**config.mk**
```make
export PLATFORM = asap7
export DESIGN_NAME = decode_stage
export DESIGN_NICKNAME = d
export VERILOG_FILES = /design/src/rtl/decode_stage.sv
export SDC_FILE = /design/constraint.sdc
export NUM_CORES = 1
export LEC_CHECK = 0
export BUFFER_PORTS_ARGS = -buffer_cell BUFx2_ASAP7_75t_R
export CAP_MARGIN = 5
export CORE_ASPECT_RATIO = 0.7
export CORE_MARGIN = 0.5
export CORE_UTILIZATION = 50
export CORNER = BC
export DETAILED_ROUTE_END_ITERATION = 16
export GPL_ROUTABILITY_DRIVEN = 0
export PLACE_DENSITY_LB_ADDON = 0.12
export SYNTH_ARGS = -nofsm -noshare
export SYNTH_HDL_FRONTEND = slang
export SYNTH_SLANG_ARGS = --single-unit
export TNS_END_PERCENT = 1
```
**constraint.sdc**
```tcl
# times in ps, capacitances in fF
create_clock -name clk -period 358 [get_ports clk]
set_input_delay 0 -clock clk [delete_from_list [all_inputs] [get_ports clk]]
set_output_delay 0 -clock clk [all_outputs]
set_load 5 [all_outputs]
```
**src/rtl/decode_stage.sv**
```systemverilog
// IF/ID stage: two-entry skid buffer, flush bubble window and field/format decode; DECODE_ILLEGAL_EN adds the illegal check.
// Latency 1 cycle; in_ready drops the cycle after the skid fills or while a post-flush bubble is counting.
module decode_stage #(
  parameter int PC_W          = 32,
  parameter int BUBBLE_CYCLES = 1
) (
  input  logic            clk,
  input  logic            rst,
  input  logic            flush,
  input  logic            in_valid,
  output logic            in_ready,
  input  logic [31:0]     in_inst,
  input  logic [PC_W-1:0] in_pc,
  output logic            out_valid,
  input  logic            out_ready,
  output logic [31:0]     out_inst,
  output logic [PC_W-1:0] out_pc,
  output logic [4:0]      rr1,
  output logic [4:0]      rr2,
  output logic [4:0]      rw,
  output logic [24:0]     imm,
  output logic [6:0]      opcode,
  output logic [2:0]      funct3,
  output logic [6:0]      funct7,
  output logic [5:0]      fmt,
  output logic            illegal
);

  typedef struct packed {
    logic [31:0]     inst;
    logic [PC_W-1:0] pc;
  } entry_t;

  localparam logic [3:0] BUBBLE_INIT = 4'(BUBBLE_CYCLES);

  entry_t     m_q, m_d, s_q, s_d;
  logic       m_valid_q, m_valid_d;
  logic       s_valid_q, s_valid_d;
  logic [3:0] bcnt_q, bcnt_d;
  logic       accept, consume;
  entry_t     in_ent;

  assign in_ent   = '{inst: in_inst, pc: in_pc};
  assign in_ready = !s_valid_q && (bcnt_q == 4'd0) && !flush;
  assign accept   = in_valid && in_ready;
  assign consume  = m_valid_q && out_ready;

  always_comb begin
    m_d       = m_q;
    m_valid_d = m_valid_q;
    s_d       = s_q;
    s_valid_d = s_valid_q;
    bcnt_d    = (bcnt_q != 4'd0) ? bcnt_q - 4'd1 : 4'd0;
    if (flush) begin
      m_d       = '0;
      m_valid_d = 1'b0;
      s_d       = '0;
      s_valid_d = 1'b0;
      bcnt_d    = BUBBLE_INIT;
    end else if (consume) begin
      // A full skid blocks in_ready, so accept and skid drain never coincide.
      if (s_valid_q) begin
        m_d       = s_q;
        m_valid_d = 1'b1;
        s_d       = '0;
        s_valid_d = 1'b0;
      end else if (accept) begin
        m_d       = in_ent;
        m_valid_d = 1'b1;
      end else begin
        m_d       = '0;
        m_valid_d = 1'b0;
      end
    end else if (!m_valid_q) begin
      if (accept) begin
        m_d       = in_ent;
        m_valid_d = 1'b1;
      end
    end else if (accept) begin
      s_d       = in_ent;
      s_valid_d = 1'b1;
    end
  end

  always_ff @(posedge clk or posedge rst) begin
    if (rst) begin
      m_q       <= '0;
      m_valid_q <= 1'b0;
      s_q       <= '0;
      s_valid_q <= 1'b0;
      bcnt_q    <= 4'd0;
    end else begin
      m_q       <= m_d;
      m_valid_q <= m_valid_d;
      s_q       <= s_d;
      s_valid_q <= s_valid_d;
      bcnt_q    <= bcnt_d;
    end
  end

  assign out_valid = m_valid_q;
  assign out_inst  = m_q.inst;
  assign out_pc    = m_q.pc;
  assign rr1       = m_q.inst[19:15];
  assign rr2       = m_q.inst[24:20];
  assign rw        = m_q.inst[11:7];
  assign imm       = m_q.inst[31:7];
  assign opcode    = m_q.inst[6:0];
  assign funct3    = m_q.inst[14:12];
  assign funct7    = m_q.inst[31:25];

  // fmt bit order is {J,U,B,S,I,R}.
  always_comb begin
    fmt = 6'b000000;
    case (opcode)
      7'b0110011:                                   fmt = 6'b000001;
      7'b0010011, 7'b0000011, 7'b1100111, 7'b1110011: fmt = 6'b000010;
      7'b0100011:                                   fmt = 6'b000100;
      7'b1100011:                                   fmt = 6'b001000;
      7'b0110111, 7'b0010111:                       fmt = 6'b010000;
      7'b1101111:                                   fmt = 6'b100000;
      default:                                      fmt = 6'b000000;
    endcase
  end

`ifdef DECODE_ILLEGAL_EN
  logic shift_bad;
  assign shift_bad = (opcode == 7'b0010011) && (funct3[1:0] == 2'b01) &&
                     (funct7 != 7'b0000000) && (funct7 != 7'b0100000);
  assign illegal   = m_valid_q && ((opcode[1:0] != 2'b11) || (fmt == 6'b000000) || shift_bad);
`else
  assign illegal   = 1'b0;
`endif

endmodule

```
**asap7_excerpts/config.mk**
```make
# Excerpt of asap7/config.mk
# The design's config.mk overrides what is set with ?=.
export DONT_USE_CELLS          = *x1p*_ASAP7* *xp*_ASAP7*
export DONT_USE_CELLS          += SDF* ICG*
export MIN_ROUTING_LAYER       ?= M2
export MIN_CLK_ROUTING_LAYER   ?= M4
export MAX_ROUTING_LAYER       ?= M7
```
**asap7_excerpts/tech.lef**
```lef
# Excerpt of asap7/lef/asap7_tech_1x_201209.lef
LAYER M1
  TYPE ROUTING ;
  DIRECTION VERTICAL ;
  PITCH 0.036 ;
  WIDTH 0.018 ;
END M1
LAYER M2
  TYPE ROUTING ;
  DIRECTION HORIZONTAL ;
  WIDTH 0.018 ;
  PITCH 0.045 0.036 ;
END M2
LAYER M3
  TYPE ROUTING ;
  DIRECTION VERTICAL ;
  PITCH 0.036 ;
  WIDTH 0.018 ;
END M3
LAYER M4
  TYPE ROUTING ;
  DIRECTION HORIZONTAL ;
  PITCH 0.048 ;
  WIDTH 0.024 ;
END M4
LAYER M5
  TYPE ROUTING ;
  DIRECTION VERTICAL ;
  PITCH 0.048 ;
  WIDTH 0.024 ;
END M5
LAYER M6
  TYPE ROUTING ;
  DIRECTION HORIZONTAL ;
  PITCH 0.064 ;
  WIDTH 0.032 ;
END M6
LAYER M7
  TYPE ROUTING ;
  DIRECTION VERTICAL ;
  PITCH 0.064 ;
  WIDTH 0.032 ;
  TYPE ROUTING ;
  DIRECTION VERTICAL ;
END M7
# Excerpt of asap7/lef/asap7sc7p5t_28_R_1x_220121a.lef
SITE asap7sc7p5t
  CLASS CORE ;
  SIZE 0.054 BY 0.270 ;
END asap7sc7p5t
```
**asap7_excerpts/setRC.tcl**
```tcl
# Excerpt of asap7/setRC.tcl
# Resistance in kohm and capacitance in fF, per um of wire. Final timing uses extracted values instead.
set_layer_rc -layer M2 -resistance 4.62311E-02 -capacitance 1.84542E-01
set_layer_rc -layer M3 -resistance 3.63251E-02 -capacitance 1.53955E-01
set_layer_rc -layer M4 -resistance 2.03083E-02 -capacitance 1.89434E-01
set_layer_rc -layer M5 -resistance 1.93005E-02 -capacitance 1.71593E-01
set_layer_rc -layer M6 -resistance 1.18619E-02 -capacitance 1.76146E-01
set_layer_rc -layer M7 -resistance 1.25311E-02 -capacitance 1.47030E-01
set_wire_rc -signal -resistance 3.23151E-02 -capacitance 1.73323E-01
set_wire_rc -clock -resistance 5.13971E-02 -capacitance 1.44549E-01
```
**asap7_excerpts/cells.lib**
```liberty
/* Excerpt of the cell library that the flow read, with its values unchanged. It holds, for a
   selection of cell families, the type with the most instances after synthesis of run 1. It also
   covers part of the worst setup path after layout of run 1. Some of that path's arcs have their
   delay table, with only the index points near the path's slews and loads. Of an arc's conditions,
   only those that set its delay on the path are kept. Further tables are examples, with their first
   few index points only. All files have the units and conditions of the first. Everything else is
   left out. */
/* asap7/lib/NLDM/asap7sc7p5t_AO_RVT_FF_nldm_211120.lib.gz */
library (asap7sc7p5t_AO_RVT_FF_nldm_211120) {
  delay_model : table_lookup;
  capacitive_load_unit (1,ff);
  leakage_power_unit : "1pW";
  time_unit : "1ps";
  voltage_unit : "1V";
  nom_temperature : 0;
  nom_voltage : 0.77;
  operating_conditions (PVT_0P77V_0C) {
    process : 1;
    temperature : 0;
    voltage : 0.77;
  }
  lu_table_template (delay_template_7x7_x1) {
    variable_1 : input_net_transition;
    variable_2 : total_output_net_capacitance;
  }
  cell (AO21x1_ASAP7_75t_R) {
    area : 0.08748;
    leakage_power () {
      value : 82.0151;
    }
    pin (Y) {
      direction : output;
      function : "(A1 * A2) + (B)";
      max_capacitance : 46.08;
      timing () {
        related_pin : "B";
        timing_sense : positive_unate;
        timing_type : combinational;
        when : "(!A1 * A2)";
        cell_rise (delay_template_7x7_x1) {
          index_1 ("5, 10");
          index_2 ("0.72, 1.44");
          values ( \
            "10.343, 12.4777", \
            "11.8318, 13.9384" \
          );
        }
      }
    }
    pin (A1) {
      direction : input;
      capacitance : 0.620008;
    }
    pin (A2) {
      direction : input;
      capacitance : 0.634173;
    }
    pin (B) {
      direction : input;
      capacitance : 0.634463;
    }
  }
}
/* asap7/lib/NLDM/asap7sc7p5t_INVBUF_RVT_FF_nldm_220122.lib.gz */
library (asap7sc7p5t_INVBUF_RVT_FF_nldm_211120) {
  lu_table_template (delay_template_7x7_x1) {
    variable_1 : input_net_transition;
    variable_2 : total_output_net_capacitance;
  }
  cell (BUFx2_ASAP7_75t_R) {
    area : 0.0729;
    leakage_power () {
      value : 86.9786;
    }
    pin (Y) {
      direction : output;
      function : "A";
      max_capacitance : 92.16;
      timing () {
        related_pin : "A";
        timing_sense : positive_unate;
        timing_type : combinational;
        cell_rise (delay_template_7x7_x1) {
          index_1 ("5, 10, 20, 40");
          index_2 ("1.44, 2.88");
          values ( \
            "12.833, 15.1458", \
            "14.375, 16.6819", \
            "17.1077, 19.4002", \
            "20.8177, 23.184" \
          );
        }
      }
    }
    pin (A) {
      direction : input;
      capacitance : 0.577042;
    }
  }
  cell (BUFx6f_ASAP7_75t_R) {
    area : 0.1458;
    pin (Y) {
      direction : output;
      function : "A";
      max_capacitance : 184.32;
      timing () {
        related_pin : "A";
        timing_sense : positive_unate;
        timing_type : combinational;
        cell_rise (delay_template_7x7_x1) {
          index_1 ("80, 160");
          index_2 ("23.04, 46.08");
          values ( \
            "33.6601, 44.03", \
            "39.6278, 50.11" \
          );
        }
      }
    }
    pin (A) {
      direction : input;
      capacitance : 1.33316;
    }
  }
  cell (INVx1_ASAP7_75t_R) {
    area : 0.04374;
    leakage_power () {
      value : 32.6162;
    }
    pin (Y) {
      direction : output;
      function : "!A";
      max_capacitance : 46.08;
    }
    pin (A) {
      direction : input;
      capacitance : 0.683716;
    }
  }
}
/* asap7/lib/NLDM/asap7sc7p5t_SIMPLE_RVT_FF_nldm_211120.lib.gz */
library (asap7sc7p5t_SIMPLE_RVT_FF_nldm_250407) {
  lu_table_template (delay_template_7x7) {
    variable_1 : input_net_transition;
    variable_2 : total_output_net_capacitance;
  }
  cell (AND2x2_ASAP7_75t_R) {
    area : 0.08748;
    cell_leakage_power : 91.3895;
    leakage_power () {
      value : 91.3895;
    }
    pin (Y) {
      direction : output;
      function : "(A * B)";
      max_capacitance : 92.16;
    }
    pin (A) {
      direction : input;
      capacitance : 0.565527;
    }
    pin (B) {
      direction : input;
      capacitance : 0.577011;
    }
  }
  cell (AND3x1_ASAP7_75t_R) {
    area : 0.08748;
    pin (Y) {
      direction : output;
      function : "(A * B * C)";
      max_capacitance : 46.08;
      timing () {
        related_pin : "A";
        timing_sense : positive_unate;
        timing_type : combinational;
        cell_rise (delay_template_7x7) {
          index_1 ("40, 80");
          index_2 ("0.72, 1.44, 2.88");
          values ( \
            "23.2598, 25.891, 30.4629", \
            "28.0943, 30.7526, 35.2763" \
          );
        }
      }
      timing () {
        related_pin : "C";
        timing_sense : positive_unate;
        timing_type : combinational;
        cell_rise (delay_template_7x7) {
          index_1 ("40, 80");
          index_2 ("0.72, 1.44, 2.88");
          values ( \
            "20.7297, 23.4116, 27.9541", \
            "23.4045, 26.1564, 30.7353" \
          );
        }
      }
    }
    pin (A) {
      direction : input;
      capacitance : 0.653322;
    }
    pin (B) {
      direction : input;
      capacitance : 0.612447;
    }
    pin (C) {
      direction : input;
      capacitance : 0.645417;
    }
  }
  cell (AND5x2_ASAP7_75t_R) {
    area : 0.2916;
    pin (Y) {
      direction : output;
      function : "(A * B * C * D * E)";
      max_capacitance : 368.64;
      timing () {
        related_pin : "D";
        timing_sense : positive_unate;
        timing_type : combinational;
        cell_rise (delay_template_7x7) {
          index_1 ("10, 20");
          index_2 ("23.04, 46.08");
          values ( \
            "61.9749, 92.7058", \
            "63.571, 94.3073" \
          );
        }
      }
    }
    pin (A) {
      direction : input;
      capacitance : 1.08663;
    }
    pin (B) {
      direction : input;
      capacitance : 1.0386;
    }
    pin (C) {
      direction : input;
      capacitance : 1.07039;
    }
    pin (D) {
      direction : input;
      capacitance : 1.03709;
    }
    pin (E) {
      direction : input;
      capacitance : 1.02537;
    }
  }
}
/* asap7/lib/NLDM/asap7sc7p5t_SEQ_RVT_FF_nldm_220123.lib */
library (asap7sc7p5t_SEQ_RVT_FF_nldm_220123) {
  lu_table_template (delay_template_7x7) {
    variable_1 : input_net_transition;
    variable_2 : total_output_net_capacitance;
  }
  power_lut_template (passive_power_template_7x1) {
    variable_1 : input_transition_time;
  }
  cell (DFFASRHQNx1_ASAP7_75t_R) {
    area : 0.37908;
    leakage_power () {
      value : 190.671;
    }
    pin (QN) {
      direction : output;
      function : "IQN";
      max_capacitance : 46.08;
      timing () {
        related_pin : "CLK";
        timing_sense : non_unate;
        timing_type : rising_edge;
        cell_rise (delay_template_7x7) {
          index_1 ("10, 20");
          index_2 ("5.76, 11.52, 23.04");
          values ( \
            "57.5094, 74.0094, 104.727", \
            "60.2201, 76.7139, 107.432" \
          );
        }
      }
    }
    pin (CLK) {
      direction : input;
      capacitance : 0.503152;
      internal_power () {
        when : "(!D * !RESETN * !SETN * !QN)";
        rise_power (passive_power_template_7x1) {
          index_1 ("5, 10");
          values ( \
            "0.3345, 0.32966" \
          );
        }
      }
    }
    pin (D) {
      direction : input;
      capacitance : 0.623429;
    }
    pin (RESETN) {
      direction : input;
      capacitance : 0.802909;
    }
    pin (SETN) {
      direction : input;
      capacitance : 1.16446;
    }
    ff (IQN,IQNN) {
      clear : "!SETN";
      clocked_on : "CLK";
      next_state : "!D";
      preset : "!RESETN";
    }
  }
}
```
# After elaboration in Yosys (flattened, before gate mapping)

Cells that the tools add are included.

Memories: 0
Output and inout bits: 130
ROM bits: 0
Bits in latches: 0
Bits in writable memories: 0
Bits of input ports: 69
Flip-flop bits (word level): 134

Div/mod/pow operators: 0
Muxes and demuxes: 22
Reduce and logical (&&, ||, !) cells: 15
Add/subtract/negate cells: 1
$mul: 0
Eq/ne operators: 12
Order comparisons: 0
Shift-type cells: 0
Bitwise operators: 0

Operators with widths:

| kind                                                                  | number |
|---|---|
| 64-bit two-way mux                                                    | 10 |
| 6-bit one-hot mux with 6 select lines                                 | 1 |
| 7-bit equality test, second input constant                            | 4 |
| 7-bit by 6-bit equality test with 1-bit output, second input constant | 3 |
| 7-bit by 5-bit equality test with 1-bit output, second input constant | 2 |
| 1-bit two-way mux                                                     | 9 |
| 4-bit two-way mux                                                     | 2 |
| 7-bit by 2-bit equality test with 1-bit output, second input constant | 1 |
| 3-bit nonzero test                                                    | 2 |
| 1-bit logical AND                                                     | 4 |
| 4-bit logical NOT                                                     | 1 |
| 2-bit AND reduction                                                   | 2 |
| 4-bit nonzero test                                                    | 1 |
| 4-bit OR reduction                                                    | 1 |
| 4-bit by 1-bit subtractor with 4-bit output, second input constant    | 1 |
| 3-bit by 2-bit != test with 1-bit output, second input constant       | 1 |
| 3-bit != test, second input constant                                  | 1 |
| 3-bit AND reduction                                                   | 1 |
| 1-bit logical NOT                                                     | 2 |
| 2-bit OR reduction                                                    | 1 |

# Logic depth before layout (Yosys ltp)

Gate-level depths: netlist of run 1.

Depth in word-level cells: 8
Gate-level depth with buffers: 7

# Worst setup path after synthesis of run 1

OpenSTA, ideal clock, no wires.

Kind: register -> register
Start point: register bcnt_q[1]
End point: register m_q, in the netlist out_pc[6]
Data required time: 343.0 ps
Setup slack: 172.4 ps
Library setup time: 15.0 ps
Path buffers: 3
Data arrival time: 170.7 ps
Stages on the path, launching flop included: 8
Path through: DFFASRHQNx1 -> BUFx6f -> AND3x1 -> AND4x1 -> BUFx6f -> BUFx3 -> OR3x1 -> AO32x1

Cells in the longest elaborated chain, start to end: 8
Elaborated cells between the ends (all ways): 10

RTL lines:

| what                             | RTL line | RTL |
|---|---|---|
| from (decl)                      | 39       | `logic [3:0] bcnt_q, bcnt_d;` |
| from (signal assigned)           | 97       | `bcnt_q <= bcnt_d;` |
| 4-bit logical NOT *              | 44       | `assign in_ready = !s_valid_q && (bcnt_q == 4'd0) && !flush;` |
| 1-bit logical AND * (2 in a row) | 44       |  |
| 1-bit logical AND *              | 45       | `assign accept = in_valid && in_ready;` |
| 64-bit two-way mux               | 67       | `end else if (accept) begin` |
| 64-bit two-way mux               | 62       | `if (s_valid_q) begin` |
| 64-bit two-way mux               | 60       | `end else if (consume) begin` |
| 64-bit two-way mux               | 54       | `if (flush) begin` |
| to (signal assigned)             | 93       | `m_q <= m_d;` |
| to (decl)                        | 36       | `entry_t m_q, m_d, s_q, s_d;` |

Mark *: on every way between the ends. The rest lies on a longest branch, timed or not.
A chain may end at the register's enable or synchronous reset.

# Worst setup path after layout of run 1

Start point: register bcnt_q[1]
End point: register s_q[60] (netlist bit)

Cells in the longest elaborated chain, start to end: 6

RTL lines:

| what                           | RTL line | RTL |
|---|---|---|
| 4-bit logical NOT              | 44       |  |
| 1-bit logical AND (2 in a row) | 44       |  |
| 1-bit logical AND              | 45       |  |
| 3-bit nonzero test (no line)   | --       |  |
| 3-bit AND reduction (no line)  | --       |  |
| to (signal assigned)           | 89       | `s_q <= '0;` |
| to (signal assigned)           | 95       | `s_q <= s_d;` |
| to (decl)                      | 36       |  |

No other way between the ends.

# Use of the excerpt's cells after synthesis of run 1

Cells by type:

| cell             | number | area of all instances (um2) |
|---|---|---|
| INVx1            | 136    | 5.949 |
| DFFASRHQNx1      | 134    | 50.797 |
| AO21x1           | 133    | 11.635 |
| BUFx2            | 99     | 7.217 |
| AND2x2           | 68     | 5.949 |
| AND3x1           | 68     | 5.949 |
| BUFx6f           | 15     | 2.187 |
| AND5x2           | 1      | 0.292 |
| other types (17) | 239    | 23.168 |
| all cells        | 893    | 113.141 |

# Slew, load and delay along the final worst setup path of run 1

With extracted wires. A load is pins plus wire; the timer also models wire resistance, so a delay can differ from the table's value at that load.

Kind: register -> register
Clock arrival at the launching flip-flop: 63.0 ps

Arc by arc:

| cell        | arc       | transitions  | input wire delay (ps) | input transition (ps) | fanout | load (fF) | arc delay (ps) |
|---|---|---|---|---|---|---|---|
| DFFASRHQNx1 | CLK -> QN | rise -> rise | 0.0                   | 12.9                  | 8      | 7.09      | 61.7 |
| AND3x1      | A -> Y    | rise -> rise | 0.9                   | 52.8                  | 2      | 2.01      | 29.2 |
| AND5x2      | D -> Y    | rise -> rise | 0.2                   | 17.6                  | 31     | 28.75     | 65.6 |
| BUFx6f      | A -> Y    | rise -> rise | 8.0                   | 103.1                 | 34     | 31.02     | 35.8 |
| AND3x1      | C -> Y    | rise -> rise | 8.2                   | 46.1                  | 1      | 0.77      | 21.3 |
| BUFx2       | A -> Y    | rise -> rise | 0.1                   | 11.4                  | 1      | 0.92      | 13.9 |
| AO21x1      | B -> Y    | rise -> rise | 0.2                   | 6.1                   | 1      | 0.71      | 10.6 |
| BUFx2       | A -> Y    | rise -> rise | 0.1                   | 10.6                  | 1      | 0.81      | 13.5 |

Data arrival time: 332.3 ps
Data required time: 406.2 ps
Setup slack: 73.9 ps

==> impl_metrics.toml, run 1 <==
[global_route]
grt_max_degree = 66
grtUsageTotal = 0.130
grt_overflow = 0
grt_pass1_vias = 9361
grt_pass1_wl_mm = 4.36

[yosys]
synth_area_um2 = 113
ys_types = 25
ys_seq_area_frac = 0.449
synthCells = 893
ys_seq_elements = 134
syn_avg_cell_area_um2 = 0.127
synth_warnings = 1

[finish]
multi_input_area_um2 = 45.7
syn_to_final_growth_pct = 38.9
antenna-diode-count = 0
nets = 1543
seq_area_um2 = 50.8
final_common_cell = "BUFx2"
final_cell_mix = "BUFx2 (547), INVx1 (135), DFFASRHQNx1 (134), TIEHIx1 (134), AO21x1 (133)"
nFillCells = 1203
drive_gt1_frac = 0.449

[sta]
fin_skew_ps = 4.51
hold_violations = 0
fmax_mhz = 3520
period_share = 0.794
setup_viol = 0
maxSlewHeadroom = 0.420
min_period_ps = 284
rsz0062_at_grt = "false"
fin_tns_setup_ps = 0
worst_pin_slew_ps = 186
final_max_slew_viol_count = 0

[job]
maxCapViolCount = 0

[routing]
vias_per_cell = 6.70
drc_errors = 0
finalWirelength_mm = 2.83
drtIter0Drc = 199
drtAntennaViolNets = 0
detail_route.first_pass.iterations = 3
vias = 10600
wl_per_cell_um = 1.79

[critical_path]
cp_cell_sequence = "AND3x1 -> AND5x2 -> BUFx6f -> AND3x1 -> BUFx2 -> AO21x1 -> BUFx2"
startpoint_type = "register"
arrival_ps = 332
endpoint_kind = "register"
cpPeakStageDelay_ps = 66
required_ps = 406
critPathSlowestCell = "AND5x2"
crit_type = "register to register"
crit_path_max_fanout = 34
r2r_cells = 7

[power]
power_uw = 1190
powerDensity_nw_per_um2 = 7590
ir_drop_mv = 3.14
leakage_uw = 0.0832

[outcome]
status = "finished clean"

[placement]
hpwl_mm = 1.46
numPortBuffers = 197

[cts]
cts_buffers = 17
cts_sinks = 134
clock_latency_ps = 63
htree_levels = 4
clk_pin_slew_ps = 13
cts_root_buffer = "BUFx4"
cts_tree = "done"
clockBufferDepth = 2

[die]
die_area_um2 = 258
dieHeight_um = 13.6
die_w_um = 19.0
rows = 46
io-pin-count = 199
start_util = 0.508
core_area_um2 = 223

[min_path]
hp-class = "input port to register"
min_path_cells = 6
==> stage by stage <==
stage	std cells	hold slack (ps)	utilization	instance area, um2	worst slack (ps)
finish	1579	1.58	0.706	157	73.9
CTS	1479	-38.6	0.673	150	84.1
global route	1579	-0.269	0.706	157	70.7
detailed placement	1197	14.8	0.568	127	109
floorplan	1026	-5.97	-	119	108
global placement	1197	14.8	0.568	127	109
==> worst max-delay path: cells and delay by family, from the launching register on <==
| kind | cells | cell delay (ps) |
|---|---|---|
| simple gates | 3 | 116 |
| flops | 1 | 62 |
| buf+inv | 3 | 63 |
| compound gates | 1 | 11 |
==> repair_timing <==
item | in CTS | in global routing
gates resized for setup | 0 | 0
hold buffers | 250 | 100
endpoints found under the hold margin | 191 | 126
setup buffers | 0 | 0
==> sequential cells by signal (all words and copies together) (netlist names) <==
name       cells
out_valid      1
s_valid_q      1
out_pc        32
s_q           64
bcnt_q         4
out_inst      32
==> cells in the mapped netlist, drive strengths merged <==
| cell type | n | area share |
|---|---|---|
| OR5 | 1 | 0.0010 |
| NOR2 | 67 | 0.052 |
| OR3 | 66 | 0.051 |
| TIELO | 1 | 0.00039 |
| AND5 | 3 | 0.0046 |
| OR2 | 1 | 0.00077 |
| BUF | 127 | 0.093 |
| AND3 | 68 | 0.053 |
| AO21 | 133 | 0.10 |
| NAND2 | 7 | 0.0059 |
| OA31 | 1 | 0.0019 |
| OA21 | 4 | 0.0036 |
| AO32 | 64 | 0.066 |
| INV | 137 | 0.053 |
| AND4 | 6 | 0.0054 |
| OR4 | 2 | 0.0018 |
| DFFASRHQN | 134 | 0.45 |
| AND2 | 68 | 0.053 |
| AOI21 | 2 | 0.0021 |
| TIEHI | 1 | 0.00039 |
==> kinds of logic after synthesis <==
group | after synthesis | share of synthesized area
DFF | 134 | 0.449
AOI/OAI and AO/OA | 204 | 0.176
and+or+nand+nor | 289 | 0.228
buffers and inverters | 264 | 0.146
other | 2 | 0.000773
==> metal layers <==
| layer | vias to the layer above | share of wire | track usage | wire (um) |
|---|---|---|---|---|
| M6 | 0 | 0 | 0 | 0 |
| M3 | 887 | 0.49 | 0.261 | 1370 |
| M1 | 3946 | - | - | - |
| M2 | 5604 | 0.36 | 0.315 | 1010 |
| M4 | 135 | 0.13 | 0.0301 | 358 |
| M7 | - | 0 | 0 | 0 |
| M5 | 0 | 0.030 | 0.0325 | 86 |
==> worst paths after layout <==
check	slack, ps	startpoint	end
hold reg to reg	46	out_pc[11]	out_pc[11]
min in group asynchronous	5	rst	s_q[52]
max in group asynchronous	273	rst	s_q[17]
hold / removal	2	in_pc[8]	out_pc[8]
setup reg to reg	74	bcnt_q[1]	s_q[60]
setup / recovery	74	bcnt_q[1]	s_q[60]
==> area by class of cell <==
| type | instances | share of cell area |
|---|---|---|
| Inverter | 137 | 0.0384 |
| Multi-Input combinational cell | 493 | 0.291 |
| Clock buffer | 20 | 0.0255 |
| Timing Repair Buffer | 556 | 0.260 |
| Clock inverter | 12 | 0.00687 |
| Tap cell | 92 | 0.0171 |
| Tie cell | 135 | 0.0376 |
| Sequential cell | 134 | 0.323 |
==> power by group <==
| group | switching [uW] | total, uW | internal (uW) |
|---|---|---|---|
| sequential | 6.57 | 346 | 340 |
| combinational | 146 | 252 | 105 |
| clock | 261 | 595 | 334 |
Note: power is estimated with default switching activity, not from simulation.
==> run 2: changes to the inputs <==
==> constraint.sdc (replaced) <==
# times in ps, capacitances in fF
create_clock -name clk -period 270 [get_ports clk]
set_input_delay 0 -clock clk [delete_from_list [all_inputs] [get_ports clk]]
set_output_delay 0 -clock clk [all_outputs]
set_load 5 [all_outputs]
==> run 2 against run 1 <==
Core utilization rose by 0.20 points. Clock-buffer cell count rose by 1. Flip-flop and latch count unchanged. Cell count is 0.19% lower. Sequential share of layout area fell by 0.090 points. Maximum frequency increased by 13%. Die area unchanged. Critical path depth unchanged.
==> impl_metrics.toml, run 2 (synthesis gave the netlist of run 1 again) <==
[power]
powerDensity_nw_per_um2 = 9940
ir_drop_mv = 5.08
leakage_uw = 0.0844

[global_route]
grt_overflow = 0
grt_pass1_wl_mm = 4.47
grt_pass1_vias = 9535
grtUsageTotal = 0.134
grt_max_degree = 66

[cts]
clockBufferDepth = 2
cts_tree = "done"
htree_levels = 4
cts_root_buffer = "BUFx4"
clock_latency_ps = 62
cts_setup_buffers = 0
cts_buffers = 17
clk_pin_slew_ps = 13
cts_sinks = 134
cts_resized = 0
cts_hold_buffers = 250

[placement]
place_area_um2 = 128
numPortBuffers = 197
hpwl_mm = 1.58
pre_cts_ws_ps = 44.8

[finish]
nFillCells = 1214
nets = 1541
largest_reg_flops = 64
regMostFlops = "s_q"
antenna-diode-count = 0
drive_gt1_frac = 0.447
final_common_cell = "BUFx2"
syn_to_final_growth_pct = 39.3
seq_area_um2 = 50.8
final_cell_mix = "BUFx2 (534), INVx1 (135), DFFASRHQNx1 (134), TIEHIx1 (134), AO21x1 (133)"
multi_input_area_um2 = 45.7
final_area_um2 = 158

[die]
io-pin-count = 199
die_w_um = 19.0
die_area_um2 = 258
dieHeight_um = 13.6
core_area_um2 = 223
start_util = 0.508
rows = 46

[sta]
setup_viol = 0
rsz0062_at_grt = "false"
min_period_ps = 251
worst_pin_slew_ps = 134
fmax_mhz = 3980
setup_ws_ps = 18.6
fin_skew_ps = 3.48
maxSlewHeadroom = 0.582
period_share = 0.931
final_max_slew_viol_count = 0
hold_violations = 0
fin_tns_setup_ps = 0

[outcome]
status = "finished clean"

[job]
maxCapViolCount = 0

[critical_path]
endpoint_kind = "register"
required_ps = 317
startpoint_type = "register"
crit_type = "register to register"
arrival_ps = 298
crit_path_max_fanout = 37

[routing]
drtAntennaViolNets = 0
drc_errors = 0
drtIter0Drc = 279
vias = 10500
finalWirelength_mm = 2.85
wl_per_cell_um = 1.81
vias_per_cell = 6.68
detail_route.first_pass.iterations = 4

[min_path]
hp-class = "input port to register"
==> run 2: cell types whose count changed in the layout (fill, tap and decap cells not counted) <==
| cell | previous run | this run |
|---|---|---|
| BUFx12 | 2 | 1 |
| INVx3 | 4 | 5 |
| BUFx3 | 5 | 12 |
| BUFx24 | 0 | 1 |
| INVx5 | 5 | 3 |
| BUFx8 | 1 | 3 |
| BUFx2 | 547 | 534 |
| BUFx6f | 4 | 7 |
| INVx4 | 4 | 3 |
==> run 2: where the power goes <==
part	internal [uW]	leakage [uW]	switching [uW]	total, uW
clock	445	0.00453	327	772
sequential	451	0.0135	8.68	459
combinational	141	0.0663	195	336
==> run 2: routing by layer <==
| metal | vias to the layer above | track usage | routed length [um] |
|---|---|---|---|
| M6 | 0 | 0 | 0 |
| M2 | 5611 | 0.329 | 1050 |
| M4 | 127 | 0.0407 | 388 |
| M5 | 0 | 0.0307 | 83 |
| M3 | 856 | 0.257 | 1330 |
| M1 | 3941 | - | - |
| M7 | - | 0 | 0 |
==> run 2: worst paths after layout <==
| path | end | from | depth (start not counted) | slack (ps) |
|---|---|---|---|---|
| hold / removal | out_pc[7] | in_pc[7] | 6 | 3 |
| max in group asynchronous | out_pc[9] | rst | 7 | 218 |
| setup / recovery | s_q[38] | bcnt_q[1] | 7 | 19 |
| min in group asynchronous | out_pc[31] | rst | 7 | 11 |
| hold reg to reg | out_pc[25] | out_pc[25] | 2 | 47 |
| setup reg to reg | s_q[38] | bcnt_q[1] | 7 | 19 |
==> run 2: layout make-up <==
class                      count  area share
clock buffer                  21      0.0262
tap                           92      0.0170
clock inverter                10     0.00546
tie                          135      0.0375
sequential                   134       0.322
multi-input combinational    493       0.290
timing repair buffer         554       0.263
inverter                     137      0.0383
==> run 2: metrics by stage <==
stage	hold WS [ps]	std cells	power [uW]	utilization
global route	-0.145	1576	1610	0.708
CTS	-38.1	1489	1540	0.679
detailed placement	11.8	1208	735	0.575
global placement	12.0	1208	735	0.575
floorplan	-5.97	1026	675	-
finish	2.60	1576	1570	0.708
==> run 2: worst max-delay path, stage by stage (launching register included) <==
cell and delay, ps:
DFFASRHQNx1 61, AND3x1 29, AND5x2 31, BUFx3 32
AND3x1 25, BUFx2 14, AO21x1 11, BUFx2 13
